==> config.mk <==
export PLATFORM = asap7
export DESIGN_NAME = board_move_controller_flat
export DESIGN_NICKNAME = d
export VERILOG_FILES = /design/src/rtl/board_move_controller_if.sv /design/src/rtl/board_move_controller.sv /design/src/flat_wrapper.sv
export SDC_FILE = /design/constraint.sdc
export NUM_CORES = 1
export LEC_CHECK = 0
export ABC_AREA = 0
export ABC_CLOCK_PERIOD_IN_PS = 575
export BUFFER_PORTS_ARGS = -buffer_cell BUFx4_ASAP7_75t_R
export CAP_MARGIN = 0
export CORE_MARGIN = 1
export CORE_UTILIZATION = 60
export CORNER = BC
export CTS_BUF_LIST = BUFx8_ASAP7_75t_R BUFx16f_ASAP7_75t_R
export DETAILED_ROUTE_END_ITERATION = 16
export PLACE_DENSITY = 0.85
export SLEW_MARGIN = 10
export SYNTH_ARGS = -nofsm -noshare
export SYNTH_HDL_FRONTEND = slang
export SYNTH_SLANG_ARGS = --single-unit
==> constraint.sdc <==
# times in ps, capacitances in fF
create_clock -name clk -period 575 [get_ports clk]
set_input_delay 57.5 -clock clk [delete_from_list [all_inputs] [get_ports clk]]
set_output_delay 57.5 -clock clk [all_outputs]
set_load 5 [all_outputs]
==> src/rtl/board_move_controller_if.sv <==
// Player-command and board-status bundle between input logic, the board controller and the screen drawer.
// master drives the command pulses and observes the board; slave is the controller.
interface board_move_controller_if;
  logic                 move_left;
  logic                 move_right;
  logic                 drop;
  logic                 frame_start;
  logic [0:5][0:6][1:0] tiles;
  logic [2:0]           cursor_col;
  logic [1:0]           cur_player;
  logic                 busy;
  logic                 move_done;
  logic                 reject;
  logic                 board_full;
  logic [5:0]           move_count;
  logic                 timeout;

  modport master (
    output move_left, move_right, drop, frame_start,
    input  tiles, cursor_col, cur_player, busy, move_done, reject,
           board_full, move_count, timeout
  );

  modport slave (
    input  move_left, move_right, drop, frame_start,
    output tiles, cursor_col, cur_player, busy, move_done, reject,
           board_full, move_count, timeout
  );
endinterface

==> src/rtl/board_move_controller.sv <==
// Connect-4 board owner: cursor, column scan (1-6 cycles) and commit on the next frame_start; all outputs registered.
// Commands arriving while busy or full are dropped, never queued. Optional turn auto-pass timer: TURN_TIMER_EN.
module board_move_controller #(
  parameter int START_COL    = 3,
  parameter int FIRST_PLAYER = 1
`ifdef TURN_TIMER_EN
  ,
  parameter int TURN_FRAMES  = 600
`endif
) (
  input  logic                    clk,
  input  logic                    rst_n,
  board_move_controller_if.slave  bus
);

  typedef enum logic [1:0] {IDLE, SCAN, WAIT_FRAME, FULL} state_t;
  typedef logic [0:5][0:6][1:0] board_t;

  localparam logic [2:0] START_C    = 3'(START_COL);
  localparam logic [1:0] FIRST_P    = 2'(FIRST_PLAYER);
  localparam logic [2:0] LAST_COL   = 3'd6;
  localparam logic [2:0] BOTTOM_ROW = 3'd5;
  localparam logic [5:0] LAST_MOVE  = 6'd41;

  state_t     state_q, state_d;
  board_t     tiles_q, tiles_d;
  logic [2:0] cursor_q, cursor_d;
  logic [2:0] col_q, col_d;
  logic [2:0] row_q, row_d;
  logic [1:0] player_q, player_d;
  logic [5:0] count_q, count_d;
  logic       busy_q, busy_d;
  logic       move_done_q, move_done_d;
  logic       reject_q, reject_d;
  logic       full_q, full_d;

`ifdef TURN_TIMER_EN
  localparam int FCW = (TURN_FRAMES > 1) ? $clog2(TURN_FRAMES) : 1;
  localparam logic [FCW-1:0] FC_LAST = FCW'(TURN_FRAMES - 1);

  logic [FCW-1:0] fcnt_q, fcnt_d;
  logic           timeout_q, timeout_d;
`endif

  function automatic logic [1:0] other_player(input logic [1:0] p);
    return (p == 2'd1) ? 2'd2 : 2'd1;
  endfunction

  always_comb begin
    state_d     = state_q;
    tiles_d     = tiles_q;
    cursor_d    = cursor_q;
    col_d       = col_q;
    row_d       = row_q;
    player_d    = player_q;
    count_d     = count_q;
    full_d      = full_q;
    move_done_d = 1'b0;
    reject_d    = 1'b0;
`ifdef TURN_TIMER_EN
    fcnt_d      = fcnt_q;
    timeout_d   = 1'b0;
`endif

    case (state_q)
      IDLE: begin
        if (bus.drop) begin
          col_d   = cursor_q;
          row_d   = BOTTOM_ROW;
          state_d = SCAN;
        end else begin
          if (bus.move_left && !bus.move_right && cursor_q != 3'd0) begin
            cursor_d = cursor_q - 3'd1;
          end else if (bus.move_right && !bus.move_left && cursor_q != LAST_COL) begin
            cursor_d = cursor_q + 3'd1;
          end
`ifdef TURN_TIMER_EN
          // Auto-pass overrides any cursor move in the same cycle.
          if (bus.frame_start) begin
            if (fcnt_q == FC_LAST) begin
              player_d  = other_player(player_q);
              cursor_d  = START_C;
              timeout_d = 1'b1;
              fcnt_d    = '0;
            end else begin
              fcnt_d = fcnt_q + 1'b1;
            end
          end
`endif
        end
      end

      SCAN: begin
        if (tiles_q[row_q][col_q] == 2'd0) begin
          state_d = WAIT_FRAME;
        end else if (row_q == 3'd0) begin
          reject_d = 1'b1;
          state_d  = IDLE;
        end else begin
          row_d = row_q - 3'd1;
        end
      end

      WAIT_FRAME: begin
        if (bus.frame_start) begin
          tiles_d[row_q][col_q] = player_q;
          count_d     = count_q + 6'd1;
          player_d    = other_player(player_q);
          cursor_d    = START_C;
          move_done_d = 1'b1;
`ifdef TURN_TIMER_EN
          fcnt_d      = '0;
`endif
          if (count_q == LAST_MOVE) begin
            full_d  = 1'b1;
            state_d = FULL;
          end else begin
            state_d = IDLE;
          end
        end
      end

      FULL: begin
        state_d = FULL;
      end

      default: begin
        state_d = IDLE;
      end
    endcase

    busy_d = (state_d == SCAN) || (state_d == WAIT_FRAME);
  end

  always_ff @(posedge clk or negedge rst_n) begin
    if (!rst_n) begin
      state_q     <= IDLE;
      tiles_q     <= '0;
      cursor_q    <= START_C;
      col_q       <= '0;
      row_q       <= '0;
      player_q    <= FIRST_P;
      count_q     <= '0;
      busy_q      <= 1'b0;
      move_done_q <= 1'b0;
      reject_q    <= 1'b0;
      full_q      <= 1'b0;
    end else begin
      state_q     <= state_d;
      tiles_q     <= tiles_d;
      cursor_q    <= cursor_d;
      col_q       <= col_d;
      row_q       <= row_d;
      player_q    <= player_d;
      count_q     <= count_d;
      busy_q      <= busy_d;
      move_done_q <= move_done_d;
      reject_q    <= reject_d;
      full_q      <= full_d;
    end
  end

`ifdef TURN_TIMER_EN
  always_ff @(posedge clk or negedge rst_n) begin
    if (!rst_n) begin
      fcnt_q    <= '0;
      timeout_q <= 1'b0;
    end else begin
      fcnt_q    <= fcnt_d;
      timeout_q <= timeout_d;
    end
  end

  assign bus.timeout = timeout_q;
`else
  assign bus.timeout = 1'b0;
`endif

  assign bus.tiles      = tiles_q;
  assign bus.cursor_col = cursor_q;
  assign bus.cur_player = player_q;
  assign bus.busy       = busy_q;
  assign bus.move_done  = move_done_q;
  assign bus.reject     = reject_q;
  assign bus.board_full = full_q;
  assign bus.move_count = count_q;

endmodule

==> src/flat_wrapper.sv <==
// flat-port wrapper written by rule: the top's interface ports become plain ports
module board_move_controller_flat 
#(
  parameter int START_COL    = 3,
  parameter int FIRST_PLAYER = 1

)
  (clk, rst_n, bus_move_left, bus_move_right, bus_drop, bus_frame_start, bus_tiles, bus_cursor_col, bus_cur_player, bus_busy, bus_move_done, bus_reject, bus_board_full, bus_move_count, bus_timeout);
  board_move_controller_if bus_i ();
  input  logic clk;
  input  logic rst_n;
  input wire logic [$bits(bus_i.move_left)-1:0] bus_move_left;
  input wire logic [$bits(bus_i.move_right)-1:0] bus_move_right;
  input wire logic [$bits(bus_i.drop)-1:0] bus_drop;
  input wire logic [$bits(bus_i.frame_start)-1:0] bus_frame_start;
  output wire logic [$bits(bus_i.tiles)-1:0] bus_tiles;
  output wire logic [$bits(bus_i.cursor_col)-1:0] bus_cursor_col;
  output wire logic [$bits(bus_i.cur_player)-1:0] bus_cur_player;
  output wire logic [$bits(bus_i.busy)-1:0] bus_busy;
  output wire logic [$bits(bus_i.move_done)-1:0] bus_move_done;
  output wire logic [$bits(bus_i.reject)-1:0] bus_reject;
  output wire logic [$bits(bus_i.board_full)-1:0] bus_board_full;
  output wire logic [$bits(bus_i.move_count)-1:0] bus_move_count;
  output wire logic [$bits(bus_i.timeout)-1:0] bus_timeout;
  assign bus_i.move_left = bus_move_left;
  assign bus_i.move_right = bus_move_right;
  assign bus_i.drop = bus_drop;
  assign bus_i.frame_start = bus_frame_start;
  assign bus_tiles = bus_i.tiles;
  assign bus_cursor_col = bus_i.cursor_col;
  assign bus_cur_player = bus_i.cur_player;
  assign bus_busy = bus_i.busy;
  assign bus_move_done = bus_i.move_done;
  assign bus_reject = bus_i.reject;
  assign bus_board_full = bus_i.board_full;
  assign bus_move_count = bus_i.move_count;
  assign bus_timeout = bus_i.timeout;
  board_move_controller #(.START_COL(START_COL), .FIRST_PLAYER(FIRST_PLAYER)) u_core (.clk(clk), .rst_n(rst_n), .bus(bus_i));
endmodule
* Yosys cells after proc, flatten, opt, wreduce, memory -nomap -nowiden
Cells that the tools add are included.
Widths: inputs -> output; s select.
** Word-level totals
- Word-level logic and storage cells :: 128
- Bits in writable memories :: 0
- Memories :: 0
- Bits in read-only memories :: 0
- Latch bits :: 0
- Output and inout port bits :: 100
- Register bits after elaboration :: 107
** Operators by class
- Bitwise operators :: 2
- Shifts and indexed selects :: 0
- Add/subtract/negate cells :: 4
- Muxes and demuxes :: 32
- Order comparisons :: 4
- Divide/modulo/power cells :: 0
- Equality and inequality tests :: 14
- Multiply operators :: 0
- Reduce and logical (&&, ||, !) cells :: 20
** Operator list (number)
- $bwmux 84 :: 1
- $bmux 14 s3 :: 1
- $demux 14 s3 :: 1
- $mux 14 :: 3
- $mux 3 :: 7
- $mux 2 :: 9
- $pmux 3 s2 :: 2
- $ne 2x2->1 const B :: 5
- $ge 4x4->1 const B :: 2
- $lt 4x1->1 const B :: 2
- $not 3->4 :: 2
- $pmux 2 s4 :: 1
- $reduce_and 4->1 :: 2
- $add 6x1->6 const B :: 1
- $bmux 2 s3 :: 1
- $demux 2 s3 :: 1
- $eq 2x1->1 const B :: 3
- $eq 2x2->1 const B :: 3
- $eq 6x6->1 const B :: 1
- $logic_and 1x1->1 :: 6
- $sub 3x1->3 const B :: 2
- $mux 1 :: 5
- $logic_not 2->1 :: 2
- $reduce_and 2->1 :: 2
- other kinds (9) :: 11

* Logic depth before layout (Yosys ltp)
Gate-level depths: netlist of the first run.
- Depth in word-level cells :: 12
- Mapped depth :: 10
- Gate-level depth less buffers :: 8

* Worst setup path before layout of the first run
Ideal clock, no wire load.
- Kind :: reg2reg
- Start point :: reg u_core.row_q[0]
- End point :: reg u_core.row_q[2]
- Cell stages (with the launch flop) :: 10
- Path slack :: 318.5 ps
- Clock period less this slack :: 256.5 ps
- Library setup time :: 15.4 ps
- Path buffers :: 1
- Data arrival time :: 241.1 ps
- Cells stage by stage :: DFFASRHQNx1 -> BUFx6f -> AND2x2 -> AO32x1 -> AO32x1 -> OA21x2 -> OR4x1 -> OA211x2 -> OR3x1 -> AOI211x1
** On the way
- Word-level cells in the longest chain between the ends :: 10
- Elaborated cells between the ends (all ways) :: 16
- Classes of those cells :: add/sub (1); eq/ne (2); mux (9); bitwise (1); reduce/logical (3)
** RTL lines
- start: declaration :: RTL line board_move_controller.sv:29 : logic [2:0] row_q, row_d;
- start signal: assignment :: RTL line board_move_controller.sv:153 : row_q <= row_d;
- $not 3->4 (not written as such) :: RTL line board_move_controller.sv:94 : if (tiles_q[row_q][col_q] == 2'd0) begin
- $bmux 14 s3 :: RTL line board_move_controller.sv:94
- $mux 14 (not written as such) (2 in a row) :: RTL line board_move_controller.sv:94
- $bmux 2 s3 :: RTL line board_move_controller.sv:94
- $mux 2 (not written as such) (2 in a row) :: RTL line board_move_controller.sv:94
- $logic_not 2->1 :: RTL line board_move_controller.sv:94
- $ne 2x2->1 (no line)
- $reduce_and 4->1 (no line)
Parallel ways exist; a longest one is shown, timed or not. The select of a mux whose other input is x is not followed.
A chain may end at the register's enable or synchronous reset.

* Worst setup path in the final report of the first run
Same ends and word-level chain as after synthesis.

==> metrics.txt, run 1 <==
# TYPE chip_impl_metric gauge
chip_impl_info{name="endpoint_kind",value="flop"} 1
chip_impl_metric{name="drive_gt1_share",unit="%"} 31.0
chip_impl_metric{name="initial_util",unit="%"} 61.9
chip_impl_metric{name="critical_path_peak_fanout",unit=""} 23
chip_impl_metric{name="m3_length",unit="µm"} 984
chip_impl_metric{name="timing.critical_path.slowest_cell_delay",unit="ps"} 96
chip_impl_metric{name="fp.dieArea",unit="µm²"} 193
chip_impl_info{name="cts_root_buf",value="BUFx8"} 1
chip_impl_metric{name="dpl-instance-area",unit="µm²"} 99.6
chip_impl_metric{name="clock_latency",unit="ps"} 44
chip_impl_metric{name="floorplan.core_area",unit="µm²"} 137
chip_impl_metric{name="layout.nets",unit=""} 823
chip_impl_metric{name="hpwl",unit="µm"} 1420
chip_impl_metric{name="cts-htree-levels",unit=""} 3
chip_impl_metric{name="layout.cell_area.non_filler",unit="µm²"} 102
chip_impl_metric{name="period_minus_slack",unit="ps"} 404
chip_impl_metric{name="clockBufferDepth",unit=""} 2
chip_impl_metric{name="first_iter_violations",unit=""} 238
chip_impl_metric{name="required_time_of_the_worst_setup_path",unit="ps"} 605
chip_impl_metric{name="insertedDiodeCount",unit=""} 0
chip_impl_metric{name="remaining_number_of_nets_flagged_by_the_antenna_check_after_routing",unit=""} 0
chip_impl_metric{name="die_height",unit="µm"} 13.9
chip_impl_metric{name="io_pins",unit=""} 106
chip_impl_metric{name="cts_made_buffers",unit=""} 9
chip_impl_metric{name="number_of_endpoints_with_negative_hold_slack_in_the_final_report",unit=""} 0
chip_impl_metric{name="drt-pass1-iter-count",unit=""} 4
chip_impl_metric{name="synth_seq_cells",unit=""} 107
chip_impl_metric{name="routed_wl",unit="µm"} 1930
chip_impl_metric{name="setup_viol",unit=""} 0
chip_impl_metric{name="number_of_max_cap_violations",unit=""} 0
chip_impl_metric{name="postCtsResizedCells",unit=""} 0
chip_impl_metric{name="cp_data_arrival_time",unit="ps"} 434
chip_impl_metric{name="remaining_drc_errors",unit=""} 0
chip_impl_metric{name="max_clock_freq",unit="MHz"} 2470
chip_impl_info{name="timing.hold.worst.class",value="reg2reg"} 1
chip_impl_metric{name="avgViaCountPerCell",unit=""} 7.26
chip_impl_metric{name="vdd.ir_drop.worst",unit="mV"} 2.32
chip_impl_metric{name="slew_margin_rel",unit="%"} 20.1
chip_impl_metric{name="p_per_area",unit="nW/µm²"} 3550
chip_impl_metric{name="grt_start_max_net_pins",unit=""} 108
chip_impl_metric{name="layout_worst_path_cycle_share",unit="%"} 70.3
chip_impl_info{name="highest-signal-layer",value="M5"} 1
chip_impl_metric{name="leakage",unit="µW"} 0.0608
chip_impl_metric{name="detailedPlace.worstSlack",unit="ps"} 176
chip_impl_metric{name="timing.final.ws_setup",unit="ps"} 171
chip_impl_metric{name="place.port_buffers",unit=""} 104
chip_impl_info{name="critical_path.slowest_cell",value="DFFASRHQNx1"} 1
chip_impl_metric{name="clkSlewWorstSetupHoldPaths",unit="ps"} 18
chip_impl_metric{name="synth_seq_area_share",unit="%"} 47.7
chip_impl_metric{name="detailroute.wirelength.m4",unit="µm"} 289
chip_impl_metric{name="vias_in_the_first_global_route",unit=""} 6112
chip_impl_info{name="outcome",value="completed"} 1
chip_impl_metric{name="clock-skew-final",unit="ps"} 4.07
chip_impl_metric{name="async_reset_ff_share",unit="%"} 100
chip_impl_metric{name="yosys.cell_types.count",unit=""} 32
chip_impl_metric{name="grtUsageTotal",unit="%"} 12.3
chip_impl_metric{name="finalWeightedCongestion",unit=""} 0.596
chip_impl_metric{name="avgSynthCellArea",unit="µm²"} 0.133
chip_impl_metric{name="tightestPinTransition",unit="ps"} 256
chip_impl_info{name="crit_type",value="reg2reg"} 1
chip_impl_metric{name="die_width",unit="µm"} 13.9
chip_impl_metric{name="grt.overflow.total",unit=""} 0
chip_impl_metric{name="syn-cell-area",unit="µm²"} 85.0
chip_impl_metric{name="wl_per_cell",unit="µm"} 2.12
chip_impl_metric{name="final.setup.tns",unit="ps"} 0
chip_impl_metric{name="grt_first_pass_wirelength",unit="µm"} 3060
chip_impl_metric{name="cts-hold-fix-buffers",unit=""} 0
chip_impl_metric{name="synthesis.instances",unit=""} 637
chip_impl_metric{name="route.vias.total",unit=""} 6596
chip_impl_metric{name="ys.warnings.count",unit=""} 1
chip_impl_metric{name="fp-row-count",unit=""} 43
chip_impl_metric{name="post_cts_repair_setup_buffers",unit=""} 0
chip_impl_info{name="critical_path_cell_by_cell",value="INVx1 -> AND3x1 -> OAI21x1 -> AND4x1 -> OA222x2 -> OA211x2 -> OR3x1 -> AOI211x1"} 1
chip_impl_metric{name="slew_viol_final",unit=""} 0
chip_impl_metric{name="count_of_clock_tree_sinks",unit=""} 107
chip_impl_metric{name="detail_route.wirelength.m2",unit="µm"} 594
chip_impl_info{name="cp-start-kind",value="flop"} 1
chip_impl_metric{name="area.growth.synth_to_final",unit="%"} 19.7
chip_impl_info{name="grt_setup_unrepaired",value="false"} 1
chip_impl_info{name="cts_tree",value="built"} 1
chip_impl_info{name="ys.flop_type",value="DFFASRHQNx1"} 1
chip_impl_metric{name="worst-r2r-setup-slack",unit="ps"} 171
==> registers in the layout, summed over array words and instances (netlist names), 2 cells and up <==
| name | count |
|---|---|
| u_core.row_q | 3 |
| u_core.bus.cur_player | 2 |
| u_core.bus.tiles | 84 |
| u_core.bus.move_count | 6 |
| u_core.state_q | 2 |
| u_core.bus.cursor_col | 3 |
| u_core.col_q | 3 |
==> per-stage QoR <==
step / total power, µW / instances / util (%) / hold WS (ps)
2_1_floorplan: 183 / 743 / - / 31.7
3_5_place_dp: 190 / 892 / 72.6 / 37.2
4_1_cts: 362 / 908 / 74.1 / 37.6
3_3_place_gp: 190 / 892 / 72.6 / 37.2
6_report: 362 / 908 / 74.1 / 37.6
5_1_grt: 371 / 908 / 74.1 / 39.8
==> per-layer routing <==
metal,vias to the layer above,track usage (%)
M7,-,0
M6,0,0
M5,0,3.57
M4,86,3.75
M3,602,25.9
M2,3573,27.3
M1,2335,-
==> final timing paths <==
kind | depth (start not counted) | endpoint | start
setup / recovery | 8 | u_core.row_q[2] | u_core.row_q[0]
hold / removal | 1 | u_core.bus.board_full | u_core.bus.board_full
setup reg to reg | 8 | u_core.row_q[2] | u_core.row_q[0]
min in group asynchronous | 1 | u_core.col_q[2] | rst_n
hold reg to reg | 1 | u_core.bus.board_full | u_core.bus.board_full
max in group asynchronous | 1 | u_core.bus.cur_player[0] | rst_n
==> synthesized netlist by cell type (all sizes together) (2+ instances only) <==
master,count,share of area [%]
NAND2,57,6.0
AOI22,2,0.34
NOR2,7,0.72
AOI21,4,0.55
DFFASRHQN,107,48
BUF,43,3.9
AND2,19,2.0
OAI21,3,0.41
INV,113,5.8
OA21,94,11
OA31,2,0.51
OR4,8,0.96
XNOR2,6,1.1
AND3,27,2.8
AO21,100,10
AO32,8,1.1
AO22,2,0.31
OA211,4,0.55
OR3,15,1.5
AND4,5,0.60
OR2,4,0.41
==> logic make-up after synthesis <==
logic type,synth area share (%)
AND/OR/NAND/NOR,15.2
buffers and inverters,9.71
flip-flops,47.7
other,0.103
AO/OA/AOI/OAI,26.2
XOR/XNOR,1.13
==> power by group <==
part | internal, µW | total [µW] | switching [µW]
Combinational | 4.24 | 20.5 | 16.3
Clock | 77.4 | 175 | 97.9
Sequential | 164 | 166 | 1.58
==> worst max-delay path, delay by kind of cell (launching register included) <==
family	cells	cell delay, ps
AO/OA/AOI/OAI	4	80
flip-flops	1	96
AND/OR/NAND/NOR	3	127
buffers and inverters	1	82
==> final cells by class <==
type                            count  area (µm²)
Clock buffer                        9        1.57
Timing Repair Buffer              106        10.8
Multi-Input combinational cell    372        36.1
Clock inverter                      7       0.525
Fill cell                         744        35.6
Sequential cell                   107        40.6
Tie cell                          108        4.72
Inverter                          113        4.96
Tap cell                           86        2.51
==> cell usage in the layout, fill, tap and decap left out, types with 3 or more instances in the layout <==
cell         netlist  final
OA21x2            94     94
AND2x2            19     19
BUFx4              0    104
DFFASRHQNx1      107    107
INVx1            112    113
AND4x1             5      5
AND3x1            27     27
OR2x2              4      4
OR4x1              8      8
OAI21x1            3      3
AOI21x1            4      4
BUFx8              0      9
NAND2x1           55     55
INVx3              0      3
TIEHIx1            1    107
AO32x1             8      8
OR3x1             15     15
OA211x2            4      4
AO21x1           100    100
NOR2x1             7      7
XNOR2x2            6      6
Note: power is estimated with default switching activity, not from simulation.
==> run 2, diff against run 1 <==
Settings changed: ABC_CLOCK_PERIOD_IN_PS 575 to 410, CORE_UTILIZATION 60 to 58, PLACE_DENSITY 0.85 to 0.83.
Clock period 575 ps to 410 ps, I/O delays scaled along.
==> run 2 against run 1 <==
  * Die area increased by 2.9%
  * Maximum frequency up 36%
  * Largest power group unchanged
  * Sequential power grew 40%
  * Worst setup slack got worse by 58 ps
  * First-iteration DRC count down 30%
  * Highest routed layer unchanged
  * Sequential share of layout area is 0.24 points lower
  * Total power up 43%
  * Largest cell class unchanged
==> metrics.txt, run 2 (synthesis results as in run 1) <==
# TYPE chip_impl_metric gauge
chip_impl_info{name="outcome",value="completed"} 1
chip_impl_metric{name="fp-row-count",unit=""} 44
chip_impl_info{name="timing.critical_path.max_delay_family",value="compound AO/OA/AOI/OAI gates"} 1
chip_impl_metric{name="layout.nets",unit=""} 826
chip_impl_info{name="final_cell_mix",value="INVx1 (112), DFFASRHQNx1 (107), TIEHIx1 (107)"} 1
chip_impl_metric{name="p_per_area",unit="nW/µm²"} 5050
chip_impl_metric{name="floorplan.core_area",unit="µm²"} 143
chip_impl_metric{name="clockBufferDepth",unit=""} 2
chip_impl_metric{name="number_of_max_cap_violations",unit=""} 0
chip_impl_metric{name="cts_made_buffers",unit=""} 9
chip_impl_metric{name="cp_data_arrival_time",unit="ps"} 326
chip_impl_info{name="layout.cells.most_common",value="INVx1"} 1
chip_impl_info{name="critical_path_cell_by_cell",value="INVx1 -> OR3x1 -> AO32x1 -> OA21x2 -> OR4x1 -> OA211x2 -> OR3x1 -> AOI211x1"} 1
chip_impl_metric{name="drt-pass1-iter-count",unit=""} 4
chip_impl_metric{name="leakage",unit="µW"} 0.0612
chip_impl_metric{name="wl_per_cell",unit="µm"} 2.13
chip_impl_metric{name="avgViaCountPerCell",unit=""} 7.23
chip_impl_metric{name="period_minus_slack",unit="ps"} 297
chip_impl_metric{name="fp.dieArea",unit="µm²"} 199
chip_impl_metric{name="initial_util",unit="%"} 59.4
chip_impl_metric{name="required_time_of_the_worst_setup_path",unit="ps"} 438
chip_impl_info{name="grt_setup_unrepaired",value="false"} 1
chip_impl_metric{name="grtUsageTotal",unit="%"} 12.2
chip_impl_metric{name="r2r.worst_path.cells",unit=""} 8
chip_impl_info{name="crit_type",value="reg2reg"} 1
chip_impl_metric{name="layout_worst_path_cycle_share",unit="%"} 72.5
chip_impl_metric{name="remaining_drc_errors",unit=""} 0
chip_impl_info{name="cp-start-kind",value="flop"} 1
chip_impl_metric{name="grt_start_max_net_pins",unit=""} 108
chip_impl_metric{name="clkSlewWorstSetupHoldPaths",unit="ps"} 20
chip_impl_info{name="endpoint_kind",value="flop"} 1
chip_impl_metric{name="remaining_number_of_nets_flagged_by_the_antenna_check_after_routing",unit=""} 0
chip_impl_metric{name="grt.overflow.total",unit=""} 0
chip_impl_metric{name="hpwl",unit="µm"} 1390
chip_impl_metric{name="cts-htree-levels",unit=""} 3
chip_impl_metric{name="worstPathBufferInverterCount",unit=""} 1
chip_impl_info{name="critical_path.slowest_cell",value="DFFASRHQNx1"} 1
chip_impl_metric{name="clock-skew-final",unit="ps"} 4.87
chip_impl_metric{name="slew_margin_rel",unit="%"} 31.0
chip_impl_metric{name="route.vias.total",unit=""} 6602
chip_impl_metric{name="critical_path_peak_fanout",unit=""} 13
chip_impl_metric{name="vias_in_the_first_global_route",unit=""} 6141
chip_impl_metric{name="clock_latency",unit="ps"} 45
chip_impl_metric{name="slew_viol_final",unit=""} 0
chip_impl_metric{name="setup_viol",unit=""} 0
chip_impl_metric{name="insertedDiodeCount",unit=""} 0
chip_impl_metric{name="max_clock_freq",unit="MHz"} 3360
chip_impl_metric{name="final.setup.tns",unit="ps"} 0
chip_impl_info{name="crit_top_cell",value="OR3x1"} 1
chip_impl_metric{name="finalWeightedCongestion",unit=""} 0.594
chip_impl_metric{name="die_width",unit="µm"} 14.1
chip_impl_metric{name="first_iter_violations",unit=""} 167
chip_impl_metric{name="largest_reg_flops",unit=""} 84
chip_impl_metric{name="drive_gt1_share",unit="%"} 31.4
chip_impl_metric{name="routed_wl",unit="µm"} 1950
chip_impl_metric{name="power_total",unit="µW"} 516
chip_impl_metric{name="area.growth.synth_to_final",unit="%"} 20.4
chip_impl_info{name="timing.hold.worst.class",value="in2async"} 1
chip_impl_metric{name="cts-hold-fix-buffers",unit=""} 0
chip_impl_metric{name="worstSetupPathDepth",unit=""} 8
chip_impl_metric{name="timing.critical_path.slowest_cell_delay",unit="ps"} 67
chip_impl_metric{name="number_of_endpoints_with_negative_hold_slack_in_the_final_report",unit=""} 0
chip_impl_info{name="cts_root_buf",value="BUFx8"} 1
chip_impl_metric{name="io_pins",unit=""} 106
chip_impl_metric{name="place.port_buffers",unit=""} 104
chip_impl_metric{name="grt_first_pass_wirelength",unit="µm"} 3050
chip_impl_metric{name="die_height",unit="µm"} 14.1
chip_impl_metric{name="fillerInstances",unit=""} 748
chip_impl_metric{name="vdd.ir_drop.worst",unit="mV"} 2.32
chip_impl_metric{name="postCtsResizedCells",unit=""} 0
chip_impl_metric{name="tightestPinTransition",unit="ps"} 221
chip_impl_info{name="cts_tree",value="built"} 1
chip_impl_metric{name="post_cts_repair_setup_buffers",unit=""} 0
chip_impl_metric{name="count_of_clock_tree_sinks",unit=""} 107
[run 2: cell count changes in the layout (fill, tap and decap cells not counted)]
cell          before  now
INVx1            113  112
CKINVDCx5p33       0    1
INVx2              2    3
INVx3              3    1
INVx5              2    3
BUFx3              2    5
[run 2: worst paths after layout]
check	from	end	slack, ps
max in group asynchronous	rst_n	u_core.bus.cursor_col[1]	288
min in group clk	bus_frame_start	u_core.bus.cur_player[0]	27
worst max register to register	u_core.row_q[1]	u_core.row_q[2]	113
worst min register to register	u_core.bus.board_full	u_core.bus.board_full	38
worst min-delay path	rst_n	u_core.bus.move_count[5]	25
worst max-delay path	u_core.row_q[1]	u_core.row_q[2]	113
[run 2: cell type report]
class	instances	area (µm²)	share of cell area [%]
clock buffers	9	1.57	1.54
clock inverters	7	0.816	0.798
inverters	113	4.96	4.84
multi-input cells	372	36.1	35.3
flip-flops and latches	107	40.6	39.6
well taps	88	2.57	2.51
tie cells	108	4.72	4.62
repair buffers	109	11.1	10.8
[run 2: power breakdown]
group	total, µW	internal [µW]	leakage, µW	switching, µW
logic	28.8	5.95	0.0483	22.8
clock network	255	111	0.00182	145
registers	232	230	0.0111	2.31
[run 2: metrics by stage]
stage | cell area, µm² | utilization, % | instances | setup slack (ps) | hold WS [ps]
after floorplan | 89.6 | - | 743 | 153 | 15.2
after global placement | 100 | 69.9 | 897 | 125 | 37.5
after detailed placement | 100 | 69.9 | 897 | 122 | 37.4
after CTS | 102 | 71.5 | 913 | 117 | 25.3
after global routing | 102 | 71.5 | 913 | 106 | 23.6
final | 102 | 71.5 | 913 | 113 | 25.4
[run 2: per-layer routing]
metal	up-vias	GRT usage (%)	routed length, µm
M4	91	3.80	264
M3	584	25.4	990
M1	2341	-	-
M6	0	0	0
M7	-	0	0
M2	3586	26.8	622
M5	0	3.67	67
